$ cat config.mk
export PLATFORM = ihp-sg13g2
export DESIGN_NAME = pc_fetch_ctrl
export DESIGN_NICKNAME = d
export VERILOG_FILES = /design/src/rtl/pc_fetch_pkg.sv /design/src/rtl/pc_next_sel.sv /design/src/rtl/pc_fetch_ctrl.sv
export SDC_FILE = /design/constraint.sdc
export NUM_CORES = 1
export LEC_CHECK = 0
export ABC_AREA = 1
export BUFFER_PORTS_ARGS = -buffer_cell sg13g2_buf_1
export CAP_MARGIN = 20
export CORE_MARGIN = 30
export CORE_UTILIZATION = 55
export CTS_BUF_LIST = sg13g2_buf_8
export CTS_CLUSTER_SIZE = 6
export DETAILED_ROUTE_END_ITERATION = 10
export PLACE_DENSITY = 0.86
export SYNTH_ARGS = -nofsm -noshare
export SYNTH_HDL_FRONTEND = slang
export SYNTH_SLANG_ARGS = --single-unit
$ cat constraint.sdc
create_clock -name clk -period 3.8 [get_ports clk]
set_clock_uncertainty 0.05 [all_clocks]
set_input_delay 0.38 -clock clk [delete_from_list [all_inputs] [get_ports clk]]
set_output_delay 0.38 -clock clk [all_outputs]
set_load 0.05 [all_outputs]
$ cat src/rtl/pc_fetch_pkg.sv
// Shared constants for the instruction-fetch sequencer.
// No logic; state encodings, next-address select codes and defaults.
// Imported by pc_fetch_ctrl and pc_next_sel.
package pc_fetch_pkg;

    // FSM state encodings
    localparam logic [1:0] ST_IDLE  = 2'd0;
    localparam logic [1:0] ST_REQ   = 2'd1;
    localparam logic [1:0] ST_HOLD  = 2'd2;
    localparam logic [1:0] ST_FLUSH = 2'd3;

    // Next-address select codes for pc_next_sel
    localparam logic [1:0] SEL_HOLD = 2'd0;
    localparam logic [1:0] SEL_SEQ  = 2'd1;
    localparam logic [1:0] SEL_BR   = 2'd2;

    localparam int          INSTR_BYTES_DFLT  = 4;
    localparam logic [31:0] RESET_VECTOR_DFLT = 32'h0;

endpackage

$ cat src/rtl/pc_next_sel.sv
// Next-address select: hold, sequential increment, or word-aligned branch target.
// Latency: purely combinational.
// Backpressure: none; the caller decides when the result is registered.
module pc_next_sel
    import pc_fetch_pkg::*;
#(
    parameter int ADDR_WIDTH  = 32,
    parameter int INSTR_BYTES = INSTR_BYTES_DFLT
) (
    input  logic [1:0]            sel_i,
    input  logic [ADDR_WIDTH-1:0] cur_i,
    input  logic [ADDR_WIDTH-1:0] target_i,
    output logic [ADDR_WIDTH-1:0] next_o
);

    // Low two target bits are forced to zero; the increment wraps naturally modulo 2^ADDR_WIDTH.
    always_comb begin
        next_o = cur_i;
        case (sel_i)
            SEL_SEQ: next_o = cur_i + ADDR_WIDTH'(INSTR_BYTES);
            SEL_BR:  next_o = target_i & ~ADDR_WIDTH'(3);
            default: next_o = cur_i;
        endcase
    end

endmodule

$ cat src/rtl/pc_fetch_ctrl.sv
// Instruction-fetch sequencer: owns pc, issues one imem read at a time, feeds decode via output+skid buffer.
// Latency: fetched word is valid on the edge its ack completes; zero-wait memory gives one word per cycle.
// Backpressure: stall holds the output; a second word parks in the skid and requests pause until consumed.
module pc_fetch_ctrl
    import pc_fetch_pkg::*;
#(
    parameter int                    ADDR_WIDTH   = 32,
    parameter logic [ADDR_WIDTH-1:0] RESET_VECTOR = ADDR_WIDTH'(RESET_VECTOR_DFLT),
    parameter int                    INSTR_BYTES  = INSTR_BYTES_DFLT
) (
    input  logic                  clk,
    input  logic                  reset_n,
    input  logic                  branch_valid,
    input  logic [ADDR_WIDTH-1:0] branch_target,
    input  logic                  stall,
    output logic                  imem_req,
    output logic [ADDR_WIDTH-1:0] imem_addr,
    input  logic                  imem_ack,
    input  logic [ADDR_WIDTH-1:0] imem_rdata,
    output logic                  instr_valid,
    output logic [ADDR_WIDTH-1:0] instr,
    output logic [ADDR_WIDTH-1:0] instr_pc,
    output logic [ADDR_WIDTH-1:0] pc
);

    logic [1:0]            state_q, state_d;
    logic [ADDR_WIDTH-1:0] pc_q, pc_d;
    logic [ADDR_WIDTH-1:0] addr_q, addr_d;
    logic                  out_vld_q, out_vld_d;
    logic [ADDR_WIDTH-1:0] out_dat_q, out_dat_d;
    logic [ADDR_WIDTH-1:0] out_pc_q, out_pc_d;
    logic                  skid_vld_q, skid_vld_d;
    logic [ADDR_WIDTH-1:0] skid_dat_q, skid_dat_d;
    logic [ADDR_WIDTH-1:0] skid_pc_q, skid_pc_d;
    logic [1:0]            pc_sel;
    logic [ADDR_WIDTH-1:0] pc_next;
    logic                  req_active;
    logic                  consume;

    assign req_active = (state_q == ST_REQ) || (state_q == ST_FLUSH);
    assign consume    = out_vld_q && !stall;

    pc_next_sel #(
        .ADDR_WIDTH  (ADDR_WIDTH),
        .INSTR_BYTES (INSTR_BYTES)
    ) u_next_sel (
        .sel_i    (pc_sel),
        .cur_i    (pc_q),
        .target_i (branch_target),
        .next_o   (pc_next)
    );

    assign pc_d = pc_next;

    // FSM, address and buffer next-state; a branch overrides stall and ack.
    always_comb begin
        state_d    = state_q;
        pc_sel     = SEL_HOLD;
        addr_d     = addr_q;
        out_vld_d  = out_vld_q;
        out_dat_d  = out_dat_q;
        out_pc_d   = out_pc_q;
        skid_vld_d = skid_vld_q;
        skid_dat_d = skid_dat_q;
        skid_pc_d  = skid_pc_q;

        if (branch_valid) begin
            out_vld_d  = 1'b0;
            skid_vld_d = 1'b0;
            pc_sel     = SEL_BR;
            if (req_active && !imem_ack) begin
                // Read still outstanding: keep imem_addr stable and drain it.
                state_d = ST_FLUSH;
            end else begin
                state_d = ST_REQ;
                addr_d  = pc_next;
            end
        end else begin
            case (state_q)
                ST_IDLE: state_d = ST_REQ;
                ST_REQ: begin
                    if (consume) out_vld_d = 1'b0;
                    if (imem_ack) begin
                        pc_sel = SEL_SEQ;
                        addr_d = pc_next;
                        if (!out_vld_q || consume) begin
                            out_vld_d = 1'b1;
                            out_dat_d = imem_rdata;
                            out_pc_d  = addr_q;
                        end else begin
                            skid_vld_d = 1'b1;
                            skid_dat_d = imem_rdata;
                            skid_pc_d  = addr_q;
                            state_d    = ST_HOLD;
                        end
                    end
                end
                ST_HOLD: begin
                    if (consume) begin
                        out_dat_d  = skid_dat_q;
                        out_pc_d   = skid_pc_q;
                        skid_vld_d = 1'b0;
                        state_d    = ST_REQ;
                    end
                end
                default: begin
                    // FLUSH: the returning word is dropped, then fetch resumes at pc.
                    if (consume) out_vld_d = 1'b0;
                    if (imem_ack) begin
                        state_d = ST_REQ;
                        addr_d  = pc_q;
                    end
                end
            endcase
        end
    end

    // State registers; reset abandons any outstanding read.
    always_ff @(posedge clk or negedge reset_n) begin
        if (!reset_n) begin
            state_q    <= ST_IDLE;
            pc_q       <= RESET_VECTOR;
            addr_q     <= RESET_VECTOR;
            out_vld_q  <= 1'b0;
            out_dat_q  <= '0;
            out_pc_q   <= '0;
            skid_vld_q <= 1'b0;
            skid_dat_q <= '0;
            skid_pc_q  <= '0;
        end else begin
            state_q    <= state_d;
            pc_q       <= pc_d;
            addr_q     <= addr_d;
            out_vld_q  <= out_vld_d;
            out_dat_q  <= out_dat_d;
            out_pc_q   <= out_pc_d;
            skid_vld_q <= skid_vld_d;
            skid_dat_q <= skid_dat_d;
            skid_pc_q  <= skid_pc_d;
        end
    end

    assign imem_req    = req_active;
    assign imem_addr   = addr_q;
    assign pc          = pc_q;
    assign instr_valid = out_vld_q;
    assign instr       = out_dat_q;
    assign instr_pc    = out_pc_q;

endmodule

# Yosys cells after proc, flatten, opt, wreduce, memory -nomap -nowiden
# Cells that the tools add are included.
# Widths: inputs -> output; s select.
# op_classes
n_eq_ne	13
n_bitwise	2
n_addsub	1
muxes	29
n_reduce_logical	16
# ops
operator	n
$mux 32	10
$pmux 32 s2	4
$add 32x3->32 const B	1
$mux 2	7
$ne 3x3->1 const B	3
$reduce_and 4->1	2
$eq 2x2->1 const B	3
$mux 1	6
$ne 2x2->1 const B	3
$pmux 2 s3	1
$reduce_and 5->1	1
$eq 2x1->1 const B	2
$ne 2x1->1 const B	2
$reduce_bool 2->1	2
$reduce_bool 4->1	1
$logic_not 1->1	3
$reduce_and 3->1	1
$logic_and 1x1->1	2
$logic_not 2->1	1
$logic_or 1x1->1	2
$not 1->1	2
$pmux 1 s2	1
$reduce_or 2->1	1
# word_totals
out_inout_bits	130
elab_cells	69
reg_bits	195
in_bits	69

# Depth between registers and ports, before layout
# Gate-level depths: netlist of the first run.
# logic_depth
depth_word	8
mapped_depth	15
depth_no_buf	15

# Hierarchy
# Synthesis of the first run repeated with hierarchy kept, for this count alone.
# unflattened
hier_cells	1133
area_unflattened_um2	18183.2
# by_module_without_submodules
mod	instances	seq_area_each_um2	cells_each	area_each_um2
pc_fetch_ctrl	1	9552.8	942	16485.6
pc_next_sel	1	0.0	191	1697.6

# Least setup slack after synthesis of the first run
# OpenSTA, ideal clock, no wires.
# synth_path
kind	register to register
start	register pc_q[2] (netlist: pc[2])
end	register addr_q[28] (netlist: imem_addr[28])
required_time_ps	3626
period_less_slack_ps	2174
path_buffers	0
setup_slack_ps	1626
stages_incl_launch_ff	16
arrival_time_ps	2000
cell_sequence	dfrbpq_1 -> nand2_2 -> nor2b_2 -> nand3_1 -> nor3_2 -> nand4_1 -> nor3_2 -> nand3_1 -> nor3_2 -> nand4_1 -> nor2_2 -> a21oi_1 -> o21ai_1 -> nand2_2 -> nand2_1 -> o21ai_1
# synth_via
elab_chain_cells	5
word_cells_on_any_way	6
# synth_rtl
element	line_no	rtl
start: declaration	pc_fetch_ctrl.sv:27	logic [ADDR_WIDTH-1:0] pc_q, pc_d;
start signal: assignment	pc_fetch_ctrl.sv:132	pc_q <= pc_d;
$add 32x3->32 (*)	pc_next_sel.sv:20	SEL_SEQ: next_o = cur_i + ADDR_WIDTH'(INSTR_BYTES);
$pmux 32 s2 (*)	pc_next_sel.sv:19	case (sel_i)
$mux 32	pc_fetch_ctrl.sv:83	if (imem_ack) begin
$pmux 32 s2	pc_fetch_ctrl.sv:79	case (state_q)
$mux 32 (*)	pc_fetch_ctrl.sv:67	if (branch_valid) begin
via addr_d[28]	pc_fetch_ctrl.sv:28	logic [ADDR_WIDTH-1:0] addr_q, addr_d;
end signal: assignment	pc_fetch_ctrl.sv:133	addr_q <= addr_d;
end: declaration	pc_fetch_ctrl.sv:28	
# Mark *: on every way through the listed nets, which the timed path passes. The rest lies on a longest branch. The select of a mux whose other input is x is not followed.
# A chain may end at the register's enable or synchronous reset.

# Final worst setup path of the first run
# layout_path
start	register pc_q[2] (netlist: pc[2])
end	register addr_q[31] (netlist: imem_addr[31])
# layout_via
elab_chain_cells	5
word_cells_on_any_way	6
# layout_rtl
element	line_no
$add 32x3->32 (*)	pc_next_sel.sv:20
$pmux 32 s2 (*)	pc_next_sel.sv:19
$mux 32	pc_fetch_ctrl.sv:83
$pmux 32 s2	pc_fetch_ctrl.sv:79
$mux 32 (*)	pc_fetch_ctrl.sv:67
# Every way passes the cells marked *; elsewhere a longest branch is shown, timed or not. The select of a mux whose other input is x is not followed.

==> results of run 1 <==
==> worst paths after layout <==
kind,startpoint,slack [ns],endpoint,cells after the start
worst max-delay path,pc[2],1.33,imem_addr[31],15
worst min-delay path,imem_rdata[6],0.20,skid_dat_q[6],3
worst max register to register,pc[2],1.33,imem_addr[31],15
worst min register to register,pc[1],0.24,pc[1],1
max in group asynchronous,reset_n,2.39,imem_addr[24],5
min in group asynchronous,reset_n,0.37,instr[25],1
==> layer usage <==
| layer | global-route usage, % | wire (um) | up-vias |
|---|---|---|---|
| Metal1 | - | - | 3928 |
| Metal4 | 0.319 | 887 | 0 |
| Metal5 | 0 | 0 | - |
| Metal3 | 13.2 | 14800 | 139 |
| Metal2 | 21.8 | 18300 | 3421 |
==> through the flow <==
stage	power, uW	utilization [%]	std cells
3_3_place_gp	4630	62.6	1226
5_1_grt	6400	66.7	1278
4_1_cts	6190	66.7	1278
6_report	6160	66.7	1278
2_1_floorplan	4310	-	975
3_5_place_dp	4680	62.6	1226
==> power groups by stage <==
stage          Combinational [uW]  Clock [uW]  Sequential [uW]
6_report                     1080        1510             3570
4_1_cts                      1100        1520             3570
5_1_grt                      1180        1610             3610
3_5_place_dp                 1090           0             3590
3_3_place_gp                 1060           0             3570
2_1_floorplan                 330           0             3980
==> layout by cell type, fill, tap and decap left out <==
| cell type | n |
|---|---|
| a21o_1 | 2 |
| a21oi_1 | 196 |
| a21oi_2 | 1 |
| a221oi_1 | 1 |
| a22oi_1 | 19 |
| and2_1 | 2 |
| buf_1 | 309 |
| buf_2 | 1 |
| buf_8 | 49 |
| dfrbpq_1 | 195 |
| inv_1 | 98 |
| nand2_1 | 77 |
| nand2_2 | 2 |
| nand2b_1 | 11 |
| nand3_1 | 22 |
| nand3b_1 | 1 |
| nand4_1 | 3 |
| nor2_1 | 219 |
| nor2_2 | 3 |
| nor2b_1 | 4 |
| nor2b_2 | 1 |
| nor3_1 | 4 |
| nor3_2 | 4 |
| o21ai_1 | 52 |
| xnor2_1 | 1 |
| xor2_1 | 1 |
==> cells in the mapped netlist <==
| cell type | number | area (um^2) |
|---|---|---|
| nand3_1 | 22 | 200 |
| dfrbpq_1 | 195 | 9550 |
| nor2b_1 | 4 | 36.3 |
| o21ai_1 | 52 | 472 |
| nand2_2 | 2 | 21.8 |
| and2_1 | 2 | 18.1 |
| nand2_1 | 77 | 559 |
| buf_8 | 2 | 47.2 |
| a221oi_1 | 1 | 14.5 |
| nor2b_2 | 1 | 12.7 |
| a22oi_1 | 19 | 206 |
| nor3_2 | 4 | 65.3 |
| a21oi_1 | 196 | 1780 |
| nor2_2 | 3 | 32.7 |
| inv_1 | 95 | 517 |
| nand4_1 | 3 | 32.7 |
| a21o_1 | 2 | 25.4 |
| nor2_1 | 219 | 1590 |
| nor3_1 | 4 | 36.3 |
| nand3b_1 | 1 | 12.7 |
| nand2b_1 | 11 | 99.8 |
| xnor2_1 | 1 | 14.5 |
| xor2_1 | 1 | 14.5 |
| buf_1 | 57 | 414 |
| a21oi_2 | 1 | 14.5 |
==> cell families (layout without fill, tap and decap cells) <==
| kind of cell | count (synthesis) | count (layout) | share of synthesized area, % |
|---|---|---|---|
| XOR/XNOR | 2 | 2 | 0.184 |
| AO/OA/AOI/OAI | 271 | 271 | 15.9 |
| flip-flops | 195 | 195 | 60.5 |
| AND/OR/NAND/NOR | 353 | 353 | 17.2 |
| buffers and inverters | 154 | 457 | 6.19 |
==> flip-flops by register name (all words and copies together) (netlist names) <==
signal and flops:
instr_valid 1, instr 32, skid_pc_q 32, imem_addr 32, state_q 2, pc 32
skid_dat_q 32, instr_pc 32
==> layout make-up <==
| class | instances | area, um^2 | share of cell area (%) |
|---|---|---|---|
| Clock buffer | 49 | 1160 | 6.16 |
| Sequential cell | 195 | 9550 | 50.9 |
| Timing Repair Buffer | 310 | 2250 | 12.0 |
| Clock inverter | 3 | 16.3 | 0.0871 |
| Inverter | 95 | 517 | 2.76 |
| Multi-Input combinational cell | 626 | 5260 | 28.0 |
==> tightest hold or removal path, stage by stage <==
cell and delay [ns]:
buf_1 0.05, inv_1 0.04, a21oi_1 0.05
==> metrics.cfg, run 1 <==
[global_routing]
grt-ovfl-total=0
antenna_found_initial=0
first_global_vias=7568
grt_pass1_wl_um=51700
grt_max_degree=17
grt_usage_pct=8.58

[drt]
wl_per_cell_um=26.6
num_vias=7488
drcViolationCount=0
first_pass_iters=5
viasPerCell=5.86
drt-total-wl_um=34000
drtIter0Drc=345
ant_nets=0

[final_layout]
syn_to_final_growth_pct=18.8
nets=1346
diodes=0
fin_area_um2=18800
drive_gt1_share_pct=4.77
n_fill_cell=1358

[sta]
rsz0062_at_grt=no
worst_pin_slew_ns=0.350
finalCritPeriodShare_pct=65.0
worst_slack_ns=1.33
drv_slew=0
slew_headroom_pct=86.0
fin_tns_setup_ns=0
fin_crit_ns=2.47
whs_ns=0.199
fmax_mhz=405
hold_violations=0
setup_viol=0
fanout_violations=1

[cts]
cts_resized=0
cts_root_buffer=buf_8
tritoncts=built
clk_pin_slew_worst_paths_ns=0.03
clock_sinks=195
clk_latency_ns=0.31
clockBufferDepth=3
cts_hold_buffers=0
htreeDepth=5
cts_inserted_buffers=49
cts_setup_buffers=0

[worst_setup_path]
path_max_fanout=5
crit_chain=nand2_2 -> nor2b_2 -> nand3_1 -> nor3_2 -> nand4_1 -> nor3_2 -> nand3_1 -> nor3_2 -> nand3_1 -> nor3_2 -> nand3_1 -> nand2_1 -> nand3_1 -> nand3_1 -> nand2_1
slowest_delay_ns=0.25
path_class=reg -> reg
endpoint_kind=register
required_ns=3.94
start_kind=register
critPathTopFamily=simple AND/OR/NAND/NOR gates
crit_top_cell=nand3_1
crit_buf_inv=0
crit_slowest_cell=nand4_1
arrival_ns=2.61

[power]
swShare_pct=25.0
ir_drop_mv=4.24
clkPwrFrac_pct=24.5
p_comb_share_pct=17.5
p_int_uw=4610
power_leakage_uw=0.696
power_frac_seq_pct=58.0
p_switching_uw=1540
p_per_area_nw_per_um2=328

[min_path]
hold_path.class=in -> reg

[logic_synthesis]
ys_seq_area_share_pct=60.5
yosys_warnings=1
netlist_instances=975
synth_cell_type_count=25
synth_seq_cells=195
synth_fp_nets=1044
synth_area_um2=15800
postSynthAreaPerCell_um2=16.2

[floorplan]
start_util_pct=56.2
die_h_um=229
dieArea_um2=52600
taps=0
std_cell_rows=44
ios=199
coreArea_um2=28100
dieWidth_um=229

[place]
io_buffer_count=196
globalplace.congestion=0.578
pre_cts_ws_ns=1.38
post-dp-hpwl_um=27500
postPlaceCellArea_um2=17600

[job]
cap_violations=0

[run_status]
violations=max-fanout violations
outcome=complete, but fails checks

Power figures use the tool's default switching activity.
==> run 2, diff against run 1 <==
--- a/config.mk
+++ b/config.mk
@@ -9,11 +9,11 @@
 export BUFFER_PORTS_ARGS = -buffer_cell sg13g2_buf_1
 export CAP_MARGIN = 20
 export CORE_MARGIN = 30
-export CORE_UTILIZATION = 55
+export CORE_UTILIZATION = 50
 export CTS_BUF_LIST = sg13g2_buf_8
 export CTS_CLUSTER_SIZE = 6
 export DETAILED_ROUTE_END_ITERATION = 10
-export PLACE_DENSITY = 0.86
+export PLACE_DENSITY = 0.83
 export SYNTH_ARGS = -nofsm -noshare
 export SYNTH_HDL_FRONTEND = slang
 export SYNTH_SLANG_ARGS = --single-unit
==> constraint.sdc (replaced) <==
create_clock -name clk -period 2.1 [get_ports clk]
set_clock_uncertainty 0.05 [all_clocks]
set_input_delay 0.21 -clock clk [delete_from_list [all_inputs] [get_ports clk]]
set_output_delay 0.21 -clock clk [all_outputs]
set_load 0.05 [all_outputs]
==> metrics.cfg, run 2 (synthesized netlist as in run 1, its figures left out) <==
[sta]
fin_crit_ns=2.09  ; was 2.47 ns
slew_headroom_pct=84.6  ; was 86.0%
hold_violations=0  ; unchanged
rsz0062_at_grt=yes  ; was no
worst_slack_ns=0.0124  ; was 1.33 ns
fin_tns_setup_ns=0  ; unchanged
drv_slew=0  ; unchanged
whs_ns=0.0300  ; was 0.199 ns
fmax_mhz=479  ; was 405 MHz
finalCritPeriodShare_pct=99.4  ; was 65.0%
fanout_violations=1  ; unchanged
worst_pin_slew_ns=0.385  ; was 0.350 ns
setup_viol=0  ; unchanged

[cts]
clockBufferDepth=3  ; unchanged
cts_inserted_buffers=49  ; unchanged
tritoncts=built  ; unchanged
cts_hold_buffers=0  ; unchanged
clock_sinks=195  ; unchanged
clk_pin_slew_worst_paths_ns=0.03  ; about the same
cts_root_buffer=buf_8  ; unchanged
clk_latency_ns=0.31  ; about the same
htreeDepth=5  ; unchanged

[worst_setup_path]
slowest_delay_ns=0.20  ; was 0.25 ns
arrival_ns=2.23  ; was 2.61 ns
path_class=reg -> reg  ; unchanged
path_max_fanout=5  ; unchanged
crit_slowest_cell=dfrbpq_2  ; was nand4_1
required_ns=2.24  ; was 3.94 ns
crit_top_cell=nor3_2  ; was nand3_1
start_kind=register  ; unchanged
endpoint_kind=register  ; unchanged
crit_chain=nand2_2 -> nor2b_2 -> nand3_1 -> nor3_2 -> nand4_1 -> nor3_2 -> nand3_1 -> nor3_2 -> nand3_1 -> nor3_2 -> buf_1 -> nand2_1 -> nand2_1 -> o21ai_1 -> nand2_1 -> o21ai_1  ; was nand2_2 -> nor2b_2 -> nand3_1 -> nor3_2 -> nand4_1 -> nor3_2 -> nand3_1 -> nor3_2 -> nand3_1 -> nor3_2 -> nand3_1 -> nand2_1 -> nand3_1 -> nand3_1 -> nand2_1

[global_routing]
grt-ovfl-total=0  ; unchanged
first_global_vias=7769  ; was 7,568
grt_max_degree=17  ; unchanged
grt_usage_pct=8.26  ; was 8.58%
grt_pass1_wl_um=54300  ; was 51,700 um
antenna_found_initial=0  ; unchanged

[job]
cap_violations=0  ; unchanged

[final_layout]
final_common_cell=buf_1  ; unchanged
layout_common_cells=buf_1 (333), nor2_1 (219), a21oi_1 (195)  ; was buf_1 (309), nor2_1 (219), a21oi_1 (196)
syn_to_final_growth_pct=21.1  ; was 18.8%
diodes=0  ; unchanged
nets=1382  ; was 1,346
drive_gt1_share_pct=6.70  ; was 4.77%
finalNonFillerCells=1314  ; was 1,278
postLayoutCoreUtil_pct=62.1  ; was 66.7%

[floorplan]
start_util_pct=51.3  ; was 56.2%
dieWidth_um=238  ; was 229 um
taps=0  ; unchanged
dieArea_um2=56500  ; was 52,600 um^2
std_cell_rows=46  ; was 44
die_h_um=238  ; was 229 um
coreArea_um2=30800  ; was 28,100 um^2
ios=199  ; unchanged

[power]
ir_drop_mv=5.08  ; was 4.24 mV
p_per_area_nw_per_um2=585  ; was 328 nW/um^2
power_leakage_uw=0.845  ; was 0.696 uW

[place]
io_buffer_count=196  ; unchanged
post-dp-hpwl_um=28500  ; was 27,500 um
pre_cts_ws_ns=0.0344  ; was 1.38 ns
dp_cells=1253  ; was 1,226
globalplace.congestion=0.577  ; was 0.578

[drt]
drcViolationCount=0  ; unchanged
drt-total-wl_um=35700  ; was 34,000 um
first_pass_iters=4  ; was 5
viasPerCell=5.79  ; was 5.86
num_vias=7614  ; was 7,488
wl_per_cell_um=27.2  ; was 26.6 um
ant_nets=0  ; unchanged
drtIter0Drc=463  ; was 345

[run_status]
violations=max-fanout violations  ; unchanged
outcome=complete, but fails checks  ; unchanged

[min_path]
hold_path.class=in -> reg  ; unchanged

## run 2: through the flow
step                      total power (uW)  instance area (um^2)
final                                11200                 19100
after global placement                8420                 17900
after global routing                 11600                 19100
after CTS                            11200                 19000
after detailed placement              8490                 17900
after floorplan                       7800                 15800
## run 2: where the power goes
group / switching (uW) / total [uW] / internal, uW
Clock: 1020 / 2730 / 1710
Sequential: 309 / 6460 / 6150
Combinational: 1490 / 1990 / 500
Total: 2810 / 11200 / 8370
## run 2: critical path, delay by kind of cell, from the launching register on
kind | cells | cell delay, ns
buf+inv | 1 | 0.11
simple gates | 13 | 1.47
flops | 1 | 0.20
compound gates | 2 | 0.13
## run 2: cell type report
cell class,count,area [um^2]
fill,1559,11700
multi-input combinational,626,5290
clock inverter,3,16.3
sequential,195,9570
inverter,95,517
timing repair buffer,346,2580
clock buffer,49,1160
## run 2: timing repair
| item | 4_1_cts | 5_1_grt |
|---|---|---|
| gates resized for setup | 0 | 7 |
| endpoints found under the hold margin | 0 | 0 |
| setup buffers | 0 | 9 |
| setup endpoints to repair | 0 | 11 |
## run 2: metal layers
layer	vias to the layer above	routed length, um	global-route usage, %
Metal1	4016	-	-
Metal5	-	0	0
Metal2	3503	19400	20.8
Metal3	95	15800	13.0
Metal4	0	510	0.0303
## run 2: path summary, 6_finish.rpt
path | start | end | slack, ns | cells after the start
setup reg to reg | pc[2] | imem_addr[30] | 0.01 | 16
min in group asynchronous | reset_n | instr[29] | 0.26 | 2
hold / removal | imem_rdata[2] | skid_dat_q[2] | 0.03 | 3
max in group asynchronous | reset_n | skid_dat_q[6] | 1.16 | 4
setup / recovery | pc[2] | imem_addr[30] | 0.01 | 16
hold reg to reg | pc[0] | pc[0] | 0.24 | 1
